--- src/rtl/key_schedule_seq.sv ---
// PRESENT-80 round-key sequencer.
// Time-shares one key_schedule update per accepted round key.
module key_schedule (
  input  logic [79:0] x,
  input  logic [4:0]  i,
  output logic [79:0] r
);

  logic [79:0] rot;
  logic [3:0]  sb;

  assign rot = {x[18:0], x[79:19]};

  // PRESENT S-box applied to the top nibble after rotation
  always_comb begin
    sb = 4'h0;
    unique case (rot[79:76])
      4'h0: sb = 4'hC;
      4'h1: sb = 4'h5;
      4'h2: sb = 4'h6;
      4'h3: sb = 4'hB;
      4'h4: sb = 4'h9;
      4'h5: sb = 4'h0;
      4'h6: sb = 4'hA;
      4'h7: sb = 4'hD;
      4'h8: sb = 4'h3;
      4'h9: sb = 4'hE;
      4'hA: sb = 4'hF;
      4'hB: sb = 4'h8;
      4'hC: sb = 4'h4;
      4'hD: sb = 4'h7;
      4'hE: sb = 4'h1;
      4'hF: sb = 4'h2;
    endcase
  end

  assign r = {sb, rot[75:20], rot[19:15] ^ i, rot[14:0]};

endmodule

module key_schedule_seq #(
  parameter int ROUNDS = 32
) (
  input  logic        clk,
  input  logic        rst,
  input  logic        start,
  input  logic [79:0] key,
  output logic        start_rdy,
  input  logic        abort,
  output logic [63:0] rk,
  output logic [5:0]  rk_idx,
  output logic        rk_valid,
  input  logic        rk_rdy,
  output logic        done,
  output logic        busy
);

  typedef enum logic [1:0] {IDLE, EMIT, DONE} state_t;

  localparam logic [5:0] LAST = 6'(ROUNDS);

  state_t      state, state_d;
  logic [79:0] k_reg, k_d, k_next;
  logic [5:0]  idx, idx_d;

  key_schedule u_ks (
    .x (k_reg),
    .i (idx[4:0]),
    .r (k_next)
  );

  // state, key and index registers
  always_ff @(posedge clk) begin
    if (rst) begin
      state <= IDLE;
      k_reg <= 80'h0;
      idx   <= 6'd0;
    end else begin
      state <= state_d;
      k_reg <= k_d;
      idx   <= idx_d;
    end
  end

  // next-state: load, advance on handshake, abort wins
  always_comb begin
    state_d = state;
    k_d     = k_reg;
    idx_d   = idx;
    unique case (state)
      IDLE: begin
        if (start) begin
          state_d = EMIT;
          k_d     = key;
          idx_d   = 6'd1;
        end
      end
      EMIT: begin
        if (abort) begin
          state_d = IDLE;
        end else if (rk_rdy) begin
          if (idx == LAST) begin
            state_d = DONE;
          end else begin
            k_d   = k_next;
            idx_d = idx + 6'd1;
          end
        end
      end
      DONE: state_d = IDLE;
      default: state_d = IDLE;
    endcase
  end

  assign start_rdy = (state == IDLE);
  assign rk_valid  = (state == EMIT);
  assign done      = (state == DONE);
  assign busy      = (state == EMIT) || (state == DONE);
  assign rk        = k_reg[79:16];
  assign rk_idx    = idx;

endmodule

--- config.mk ---
export PLATFORM = asap7
export DESIGN_NAME = key_schedule_seq
export DESIGN_NICKNAME = d
export VERILOG_FILES = /design/src/rtl/key_schedule_seq.sv
export SDC_FILE = /design/constraint.sdc
export NUM_CORES = 1
export LEC_CHECK = 0
export BUFFER_PORTS_ARGS = -buffer_cell BUFx3_ASAP7_75t_R
export CORE_ASPECT_RATIO = 0.8
export CORE_MARGIN = 1
export CORE_UTILIZATION = 25
export CORNER = WC
export DETAILED_ROUTE_END_ITERATION = 10
export HOLD_SLACK_MARGIN = 6.0
export PLACE_DENSITY = 0.5
export SLEW_MARGIN = 20
export SYNTH_ARGS = -nofsm -noshare
export SYNTH_HDL_FRONTEND = slang
export SYNTH_SLANG_ARGS = --single-unit
--- constraint.sdc ---
# times in ps, capacitances in fF
create_clock -name clk -period 595 [get_ports clk]
set_input_delay 59.5 -clock clk [delete_from_list [all_inputs] [get_ports clk]]
set_output_delay 59.5 -clock clk [all_outputs]
set_load 0.5 [all_outputs]
[Yosys cells after proc, flatten, opt, wreduce, memory -nomap -nowiden]
Memory sizes are Yosys's and may differ from the RTL's. A register that Yosys moved wholly into a read port is not among the register bits.
Index checks and enable logic that the tools add are counted.
Storage, ports and cells
  bits in read-only memories: 64
  word-level logic and storage cells: 37
  memories: 1
  output and inout port bits: 74
  register bits: 88
Memories
  (no name shown): words 16, width 4, read ports 1, clocked after Yosys merged registers in 1, write ports 0, line 17  | unique case (rot[79:76])
Cells by class
  reductions and logical operators: 5
  $add $sub $neg: 1
  bitwise gates (word level): 1
  muxes and demuxes: 17
  equal/unequal tests: 9
Operators by type and width (count)
  two-way mux 80 bit: 4
  one-hot mux 80 bit (2 select lines): 1
  two-way mux 6 bit: 4
  one-hot mux 6 bit (2 select lines): 1
  two-way mux 2 bit: 4
  two-way mux 4 bit: 2
  adder 6 x 1 -> 6 bit, second input constant: 1
  == test 6 bit, second input constant: 1
  inequality test 2 bit, second input constant: 3
  inequality test 3 x 2 -> 1 bit, second input constant: 2
  AND reduction 5 bit: 1
  XOR 5 bit: 1
  one-hot mux 2 bit (2 select lines): 1
  AND reduction 3 bit: 1
  == test 2 x 1 -> 1 bit, second input constant: 1
  == test 2 bit, second input constant: 1
  zero test 2 bit: 1
  inequality test 2 x 1 -> 1 bit, second input constant: 1
  nonzero test 2 bit: 1
  logical OR 1 bit: 1

[Depth between registers and ports, before layout]
Gate-level depths: netlist of run 1.
  depth after elaboration: 7
  depth in mapped cells: 11
  mapped depth without buffers: 8

[Cells and area by module]
Synthesis of run 1 repeated with hierarchy kept, for this count alone.
Second synthesis, totals
  cell total of the unflattened synthesis: 778
  area, all modules: 92.510 µm²
Modules (own cells, without submodules)
  key_schedule_seq: area each 84.185 µm², cells each 678, times used 1
  key_schedule: area each 8.325 µm², cells each 100, times used 1

[Worst setup path after synthesis of run 1]
No wires, ideal clock.
  path kind: register -> register
  from: register state[0]
  to: register, netlist name u_ks.sb[3]
  cell stages (with the launch flop): 11
  arrival: 499.6 ps
  buffers on the path: 4
  clock period less this slack: 507.7 ps
  slack: 87.3 ps
  cells stage by stage: DFFHQNx1 BUFx6f OR4x1 OA21x2 BUFx6f OA21x2 BUFx6f OR3x1 AO21x1 OA211x2 BUFx4f
Between the ends
  longest elaborated chain between the ends: 5
  elaborated cells on any way between the ends: 11
  those cells by class: 5 x eq/ne; 3 x mux; 3 x reduce/logical
Ends and longest elaborated chain
  start: declaration: line 62  | state_t state, state_d;
  start signal: assignment: line 79  | state <= state_d;
  == test 2 x 1 -> 1 bit or zero test 2 bit (tied branches): line 90  | unique case (state)
  inequality test 2 bit (no line) (tied with other cells)
  AND reduction 5 bit (no line)
  two-way mux 4 bit (no line) * (2 in a row)
Mark *: on every way between the ends. The rest lies on a longest branch, timed or not.
A chain may end at the register's enable or synchronous reset.

[Final worst setup path of run 1]
  from: register state[1]
  to: register idx[2], in the netlist rk_idx[2]
Between the ends
  longest elaborated chain between the ends: 3
  elaborated cells on any way between the ends: 9
  those cells by class: 5 x eq/ne; 1 x mux; 3 x reduce/logical
Ends and longest elaborated chain
  == test 2 x 1 -> 1 bit or zero test 2 bit (tied branches): line 90
  inequality test 2 bit (no line) (tied with other cells)
  AND reduction 5 bit (no line)
  end signal: assignment: line 81  | idx <= idx_d;
  end: declaration: line 64  | logic [5:0] idx, idx_d;
Parallel ways exist; a longest one is shown, timed or not.

==> impl_results.md, run 1 <==
* DRC Markers at 0
* Setup WS post-layout at 61.2 ps
* Final setup vio count at 0
* RD Place Congestion at 0.555
* GRT overflow at 0
* Worst EP required at 674 ps
* Peak supply drop at 1.46 mV
* Max FFs per register at 80
* Slew @ Worst Pin at 234 ps
* Post-route cell area at 89.6 um^2
* Vias in the first global route at 5111
* Vias/cell at 6.95
* Max cap viols at 0
* Max_slew headroom at 26.8%
* Final design utilization at 29.7%
* PD cells at 4190 nW/um^2
* Rows at 57
* Synth area leaders: DFFHQNx1, AOI211x1, OA211x2
* Clock Skews at 7.93 ps
* Post-synth ARST share at 0%
* Post-synthesis cell count at 609
* Area after DPL at 86.6 um^2
* Top-level I/O count at 159
* Crit start category: flip-flop
* WL M4 at 182 um
* Skew-Pair Late Insertion Delay at 100 ps
* WS Path Type: reg2reg
* Final Max Slew Viols at 0
* Overall Global Routing Usage at 6.49%
* Reg clk slew, reported paths at 48 ps
* Mean Syn Cell Area at 0.127 um^2
* CTS Sinks at 92
* Worst min path class: in2reg
* Top FF cell, synth: DFFHQNx1
* Total Routed Length at 2.09 mm
* Total CTS buffers at 9
* Synthesized area at 77.3 um^2
* Share of layout cells above drive strength 1 at 45.4%
* Synth Net Count at 694
* Total power at 0.375 mW
* Setup_tns at 0 ps
* Post-cts sizing count at 0
* Crit end category: flip-flop
* #FFs+latches synth at 92
* Routed wire per std cell at 2.63 um
* Post-synthesis cell type count at 29
* Largest net degree at the start of global routing at 71
* LEAKAGE at 1050 nW
* Post-route ant nets at 0
* H-tree Lvls at 3
* Clock Path Buffers at 2
* Layout Cells excl Fill at 795
* Setup slack, reg-to-reg at 61 ps
* Yosys top cell area share at 34.7%
* Area leader, netlist: DFFHQNx1
* CP max FO at 11
* Post-synthesis sequential area ratio at 34.7%
* IO Port Bufs at 158
* CP arrival at 613 ps
* WL M2 at 1.02 mm
* Setup repair after global routing missed its margin: no
* Final hold viol count at 0
* Setup bufs post-CTS at 0
* Drt first pass iters at 4
* First-pass GRT wire length at 3.01 mm
* Die X at 21.7 um
* Routed vias at 5525
* Placement Setup Slack at 64.4 ps
* DIE AREA at 384 um^2
* Crit path time final at 534 ps
* HPWL Detailed at 1.55 mm
* Top sig layer: M5
* Fmax at 1870 MHz
* Status: completed
* Number of diodes at 0
* TritonCTS clock tree: done
* Final period util at 89.7%
* Core area at 302 um^2
* Warnings, synthesis at 1
* Die Y at 17.7 um
* Cells after DPL at 777
* Post-layout nets at 761
* CTS Hold Bufs at 1
* Hold slack final at 16.3 ps
* P&R area growth vs syn at 15.9%
* Starting DRT DRC Count at 133
* Routed length on M3 at 766 um
* Root buffer cell: BUFx4
* Filler cell count at 1435
* Initial core utilization at 25.6%
==> power breakdown <==
part	internal [mW]	total, mW	leakage, nW	switching [mW]
logic	0.0492	0.0903	750	0.0404
registers	0.161	0.174	258	0.0127
clock network	0.0554	0.111	44.0	0.0551
==> cells in the mapped netlist (8+ instances only) <==
cell type    n
NAND2x1     79
DFFHQNx1    92
AND2x2       9
OR3x1        8
AOI211x1    70
OA21x2       9
INVx1       75
AO21x1      21
OA211x2     84
BUFx2      109
==> worst max-delay path: stages, from the launching register on <==
cell and delay, ps:
DFFHQNx1 129, INVx2 53, OR4x1 76, OA21x2 52
BUFx2 52, OR4x1 69, OAI21x1 14, AO32x1 38
AND2x2 30
==> cell families (layout without fill, tap and decap cells) <==
| family | Yosys count | in the layout | synth area share (%) |
|---|---|---|---|
| XOR/XNOR | 7 | 7 | 1.45 |
| AO/OA/AOI/OAI | 195 | 195 | 33.8 |
| buffers and inverters | 197 | 269 | 16.2 |
| AND/OR/NAND/NOR | 118 | 118 | 13.8 |
| flip-flops | 92 | 92 | 34.7 |
==> path summary, 6_finish.rpt <==
path	startpoint	endpoint	cells past startpoint
worst max register to register	state[1]	rk_idx[2]	8
worst max-delay path	state[1]	rk_idx[2]	8
worst min register to register	k_reg[13]	k_reg[13]	1
worst min-delay path	key[25]	k_reg[25]	4
==> area by class of cell <==
cell class	count	area, um^2	area share [%]
Timing Repair Buffer	173	15.1	16.9
Tap cell	114	3.32	3.71
Sequential cell	92	26.8	30.0
Multi-Input combinational cell	320	37.9	42.3
Inverter	80	3.59	4.01
Clock buffer	13	2.03	2.26
Clock inverter	3	0.744	0.830
==> layer usage <==
metal | global-route usage [%] | up-vias
M7 | 0 | -
M6 | 0 | 0
M5 | 2.69 | 0
M4 | 3.05 | 102
M3 | 9.49 | 310
M2 | 17.3 | 2961
M1 | - | 2152
==> cell usage in the layout (no fill, tap or decap) <==
master	netlist	layout
AND2x2	9	9
AND2x4	1	1
AND3x1	5	5
AND4x1	3	3
AO21x1	21	20
AO21x2	0	1
AO221x1	2	2
AO32x1	1	1
AOI211x1	70	70
AOI21x1	3	3
BUFx2	109	11
BUFx24	0	2
BUFx3	2	158
BUFx4	0	10
BUFx4f	1	2
BUFx5	0	1
BUFx6f	5	2
CKINVDCx5p33	0	2
DFFHQNx1	92	92
INVx1	75	75
INVx2	4	4
INVx3	1	1
INVx5	0	1
NAND2x1	79	79
NAND2x2	1	1
NAND3x1	1	1
NOR2x1	3	3
OA211x2	84	84
OA21x2	9	9
OAI21x1	5	5
OR2x2	3	3
OR3x1	8	8
OR4x1	5	5
XNOR2x2	4	4
XOR2x2	3	3
Power figures use the tool's default switching activity.
==> inputs of run 2 (changes only) <==
--- a/config.mk
+++ b/config.mk
@@ -11,6 +11,7 @@
 export CORE_UTILIZATION = 25
 export CORNER = WC
 export DETAILED_ROUTE_END_ITERATION = 10
+export GPL_TIMING_DRIVEN = 0
 export HOLD_SLACK_MARGIN = 6.0
 export PLACE_DENSITY = 0.5
 export SLEW_MARGIN = 20
==> impl_results.md, run 2 (synthesis gave the netlist of run 1 again) <==
* CTS Sinks at 92 (unchanged)
* Vias in the first global route at 5547 (+8.5%)
* Drt first pass iters at 4 (unchanged)
* Setup_tns at 0 ps (unchanged)
* Root buffer cell: BUFx4
* Peak supply drop at 1.40 mV (-4.4%)
* Most frequent cells in the layout: BUFx3, BUFx2, DFFHQNx1
* CTS Hold Bufs at 0 (-1)
* Clock Skews at 8.14 ps (+0.213 ps)
* Max cap viols at 0 (unchanged)
* Cell-by-cell trace of the critical path: INVx2, AND4x1, AO21x1, AO21x1, BUFx2, INVx1, AO21x1, OA211x2, BUFx6f
* P&R area growth vs syn at 24.9%
* Status: completed
* Initial core utilization at 25.6% (unchanged)
* Fmax at 1780 MHz (-4.9%)
* LEAKAGE at 1180 nW (+12%)
* Critical Path Start: state[0]
* Worst r2r src: state[0]
* Worst-case reg-to-reg path depth at 9 (+1)
* Largest net degree at the start of global routing at 17 (-76%)
* Combinational share of power at 28.8% (+4.7 points)
* HPWL Detailed at 1.83 mm (+18%)
* Overall Global Routing Usage at 7.09% (+0.60 points)
* Setup bufs post-CTS at 0 (unchanged)
* First-pass GRT wire length at 3.26 mm (+8.0%)
* Max FFs per register at 80 (unchanged)
* Global Route M4 Usage at 3.32% (+0.28 points)
* Share of layout cells above drive strength 1 at 52.3% (+6.9 points)
* Rows at 57 (unchanged)
* Cell Int Power at 0.255 mW (-4.1%)
* Sw Share at 30.5% (+1.7 points)
* Die Y at 17.7 um (unchanged)
* CP peak stage delay at 107 ps (-22 ps)
* Crit end category: flip-flop
* Core area at 302 um^2 (unchanged)
* Number of diodes at 0 (unchanged)
* PD cells at 3820 nW/um^2 (-8.8%)
* Worst EP required at 694 ps (+20 ps)
* GR Layer Usage M2 at 18.3% (+1.0 points)
* TritonCTS clock tree: done
* Flip-flop and latch area at 26.8 um^2 (unchanged)
* Routed wire per std cell at 2.56 um (-2.9%)
* Power share of the sequential group at 47.1% (+0.7 points)
* Total Routed Length at 2.29 mm (+9.5%)
* Post-route ant nets at 0 (unchanged)
* Filler cell count at 1527 (+6.4%)
* DRC Markers at 0 (unchanged)
* Top-level I/O count at 159 (unchanged)
* CP max FO at 8 (-3)
* R2r endpoint: u_ks.sb[1]
* M3 GRT Util at 10.9% (+1.5 points)
* Net switching power figure at 0.112 mW (+3.9%)
* Setup repair after global routing missed its margin: no
* Final hold viol count at 0 (unchanged)
* CP arrival at 661 ps (+48 ps)
* Final setup vio count at 0 (unchanged)
* Top cell by count, worst path: AO21x1
* RD Place Congestion at 0.557 (+0.29%)
* H-tree Lvls at 3 (unchanged)
* Vias/cell at 6.64 (-4.5%)
* Crit path time final at 562 ps (+27.8 ps)
* Total power at 0.368 mW (-1.8%)
* Crit path to: u_ks.sb[1]
* Post-cts sizing count at 0 (unchanged)
* Post-layout nets at 862 (+13%)
* Max_slew headroom at 65.6% (+39 points)
* Routed vias at 5949 (+7.7%)
* Final Max Slew Viols at 0 (unchanged)
* Starting DRT DRC Count at 139 (+4.5%)
* Total CTS buffers at 9 (unchanged)
* Worst min path class: in2reg
* Clock Power Share at 24.1% (-5.4 points)
* Final design utilization at 32.0% (+2.3 points)
* GRT Max-Usage Layer: M2
* Die X at 21.7 um (unchanged)
* Skew-Pair Late Insertion Delay at 99 ps (about the same)
* Crit start category: flip-flop
* GRT overflow at 0 (unchanged)
* Final period util at 94.4% (+4.7 points)
* Commonest non-fill, non-tap cell in the layout: BUFx3
* Slowest CP cell: DFFHQNx1
* WS Path Type: reg2reg
* IO Port Bufs at 157 (-0.63%)
* DIE AREA at 384 um^2 (unchanged)
* Area occupied by multi-input gates at 37.9 um^2 (about the same)
* Clock Path Buffers at 2 (unchanged)
* Slew @ Worst Pin at 110 ps (-124 ps)
* Reg clk slew, reported paths at 47 ps (about the same)
* Setup slack, reg-to-reg at 33 ps (-28 ps)
-- run 2: layout make-up --
type	count	share of cell area [%]
Multi-Input combinational cell	320	39.3
Sequential cell	92	27.8
Timing Repair Buffer	157	14.2
Buffer	117	9.29
Inverter	80	3.72
Tap cell	114	3.45
Clock buffer	11	1.28
Clock inverter	5	0.952
-- run 2: critical path: cells and delay by family, from the launching register on --
| family | cells | cell delay [ps] |
|---|---|---|
| AOI/OAI and AO/OA | 4 | 217 |
| buffers and inverters | 4 | 145 |
| DFF | 1 | 107 |
| and+or+nand+nor | 1 | 90 |
-- run 2: metrics by stage --
stage               area [um^2]  setup slack [ps]  cells  hold WS [ps]
global route               96.5              12.3    896          9.45
CTS                        96.5              31.9    896          13.5
detailed placement         94.3              38.6    880          86.2
finish                     96.5              33.5    896          18.0
global placement           94.3              38.0    880          85.5
floorplan                  77.3              87.3    609          81.0
-- run 2: power by group through the flow --
stage               clock network, mW  registers (mW)  logic, mW
floorplan                           0           0.175     0.0719
global placement                    0           0.180      0.107
detailed placement                  0           0.179      0.107
CTS                            0.0909           0.173      0.107
global route                   0.0945           0.174      0.112
finish                         0.0887           0.173      0.106
-- run 2: worst min-delay path by stage --
stage / startpoint / endpoint / slack, ps / cells after the start
finish: key[62] / k_reg[62] / 18 / 4
global route: key[62] / k_reg[62] / 9 / 4
CTS: key[44] / k_reg[44] / 13 / 4
global placement: k_reg[49] / k_reg[49] / 86 / 1
floorplan: k_reg[0] / k_reg[0] / 81 / 1
detailed placement: k_reg[42] / k_reg[42] / 86 / 1
-- run 2: routing by layer --
layer,vias to the layer above,wire length [um]
M1,2354,-
M2,3158,1060
M3,332,880
M4,105,215
M5,0,134
M6,0,0
M7,-,0
==> inputs of run 3 (changes only) <==
--- a/config.mk
+++ b/config.mk
@@ -5,15 +5,15 @@
 export SDC_FILE = /design/constraint.sdc
 export NUM_CORES = 1
 export LEC_CHECK = 0
-export BUFFER_PORTS_ARGS = -buffer_cell BUFx3_ASAP7_75t_R
 export CORE_ASPECT_RATIO = 0.8
 export CORE_MARGIN = 1
 export CORE_UTILIZATION = 25
 export CORNER = WC
 export DETAILED_ROUTE_END_ITERATION = 10
+export DONT_BUFFER_PORTS = 1
 export GPL_TIMING_DRIVEN = 0
 export HOLD_SLACK_MARGIN = 6.0
-export PLACE_DENSITY = 0.5
+export PLACE_DENSITY = 0.46
 export SLEW_MARGIN = 20
 export SYNTH_ARGS = -nofsm -noshare
 export SYNTH_HDL_FRONTEND = slang
==> impl_results.md, run 3 (synthesis gave the netlist of run 1 again) <==
* LEAKAGE at 972 nW (-18%)
* Post-route ant nets at 0 (unchanged)
* Reg clk slew, reported paths at 42 ps (-5 ps)
* Hold slack final at 17.8 ps (-0.250 ps)
* TritonCTS clock tree: done
* Share of layout cells above drive strength 1 at 46.6% (-5.7 points)
* First-pass GRT wire length at 3.41 mm (+4.7%)
* Clock Skews at 7.90 ps (-0.235 ps)
* Final hold viol count at 0 (unchanged)
* Setup slack, reg-to-reg at 25 ps (-8 ps)
* DIE AREA at 384 um^2 (unchanged)
* Post-route cell area at 88.2 um^2 (-8.6%)
* Post-cts sizing count at 0 (unchanged)
* Routed wire per std cell at 2.90 um (+14%)
* Commonest non-fill, non-tap cell in the layout: BUFx2
* Vias in the first global route at 5603 (+1.0%)
* CTS Sinks at 92 (unchanged)
* WS Path Type: reg2reg
* Worst EP required at 693 ps (about the same)
* Crit start category: flip-flop
* PD cells at 4200 nW/um^2 (+9.9%)
* Vias/cell at 7.22 (+8.8%)
* Core area at 302 um^2 (unchanged)
* CP max FO at 8 (unchanged)
* Hold Path Origin: abort
* Total CTS buffers at 9 (unchanged)
* Max_slew headroom at 64.7% (-0.83 points)
* Final Max Slew Viols at 0 (unchanged)
* Worst min path class: in2reg
* H-tree Lvls at 3 (unchanged)
* CP Buf/Inv Count at 4 (unchanged)
* CP peak stage delay at 106 ps (about the same)
* Total Routed Length at 2.36 mm (+2.9%)
* Hold path endpoint: rk_idx[5]
* Max cap viols at 0 (unchanged)
* Min-Delay Path Depth at 3 (-1)
* Largest net degree at the start of global routing at 16 (-1)
* Root buffer cell: BUFx4
* Setup repair after global routing missed its margin: no
* Slowest CP cell: DFFHQNx1
* Initial core utilization at 25.6% (unchanged)
* Slew @ Worst Pin at 113 ps (+2.64 ps)
* Delay-heaviest family, CP: compound AO/OA/AOI/OAI gates
* Clock Path Buffers at 2 (unchanged)
* HPWL Detailed at 1.88 mm (+2.7%)
* Total power at 0.370 mW (+0.49%)
* Crit end category: flip-flop
* Max FFs per register at 80 (unchanged)
* Top cell by count, worst path: AO21x1
* Die Y at 17.7 um (unchanged)
* Cell-by-cell trace of the critical path: INVx2, AND4x1, AO21x1, AO21x1, BUFx2, INVx1, AO21x1, OA211x2, BUFx6f
* Drt first pass iters at 4 (unchanged)
* Most frequent cells in the layout: BUFx2, DFFHQNx1, OA211x2
* Setup_tns at 0 ps (unchanged)
* Die X at 21.7 um (unchanged)
* Skew-Pair Late Insertion Delay at 100 ps (about the same)
* Number of diodes at 0 (unchanged)
* CP arrival at 668 ps (+7 ps)
* Final setup vio count at 0 (unchanged)
* P&R area growth vs syn at 14.2%
* Peak supply drop at 1.11 mV (-20%)
* Worst r2r src: state[0]
* Layout Cells excl Fill at 812 (-9.4%)
* Rows at 57 (unchanged)
* Overall Global Routing Usage at 7.38% (+0.29 points)
* Starting DRT DRC Count at 158 (+14%)
* Top-level I/O count at 159 (unchanged)
* Final period util at 95.8% (+1.4 points)
* Worst-case reg-to-reg path depth at 9 (unchanged)
* DRC Markers at 0 (unchanged)
* RD Place Congestion at 0.595 (+6.8%)
* Status: completed
* IO Port Bufs at 0 (-100%)
* Post-layout nets at 778 (-9.7%)
* Cells after DPL at 723 (-18%)
* Crit path time final at 570 ps (+8.47 ps)
* Area after DPL at 80.6 um^2 (-15%)
* Fmax at 1750 MHz (-1.5%)
* R2r endpoint: u_ks.sb[1]
* Routed vias at 5864 (-1.4%)
* GRT overflow at 0 (unchanged)
[run 3: changes by cell type in the layout (fill, tap and decap cells not counted), sizes merged]
cell / previous run / this run
BUF: 285 / 204
INV: 83 / 82
CKINVDC: 2 / 0
[run 3: per-layer routing]
| metal | part of all wire (%) | routed length [um] | GRT usage [%] |
|---|---|---|---|
| M6 | 0 | 0 | 0 |
| M2 | 41 | 971 | 17.1 |
| M7 | 0.42 | 10 | 0.205 |
| M5 | 4.7 | 111 | 2.45 |
| M4 | 9.6 | 227 | 3.43 |
| M3 | 44 | 1040 | 13.3 |
[run 3: tightest hold or removal path: stages]
cell	delay [ps]
OR4x1	31
OR4x1	34
AOI21x1	14
[run 3: area by class of cell]
| class | count | area, um^2 |
|---|---|---|
| buffer | 117 | 8.97 |
| fill | 1419 | 213 |
| tap | 114 | 3.32 |
| clock buffer | 14 | 2.08 |
| multi-input combinational | 320 | 37.9 |
| sequential | 92 | 26.8 |
| timing repair buffer | 73 | 5.32 |
| inverter | 80 | 3.59 |
| clock inverter | 2 | 0.204 |
[run 3: through the flow]
stage	worst slack, ps	util (%)
finish	25.0	29.2
global route	7.98	29.2
CTS	25.1	29.2
detailed placement	32.4	26.7
global placement	38.1	26.7
floorplan	87.3	-
[run 3: power by group]
part	internal (mW)	switching [mW]
Sequential	0.161	0.0115
Combinational	0.0458	0.0441
Clock	0.0551	0.0516
Total	0.262	0.107
[run 3: what timing repair did]
item,4_1_cts,5_1_grt
hold buffers,72,1
endpoints found under the hold margin,72,1
setup buffers,0,0
[run 3: how the worst max path moves through the flow]
| stage | startpoint | to | slack, ps | cells after the start |
|---|---|---|---|---|
| 2_1_floorplan | state[0] | u_ks.sb[3] | 87 | 10 |
| 3_3_place_gp | rk_idx[1] | u_ks.sb[3] | 38 | 9 |
| 3_5_place_dp | rk_idx[1] | u_ks.sb[1] | 32 | 9 |
| 4_1_cts | rk_idx[1] | u_ks.sb[1] | 25 | 9 |
| 5_1_grt | state[0] | u_ks.sb[1] | 8 | 9 |
| 6_report | state[0] | u_ks.sb[1] | 25 | 9 |
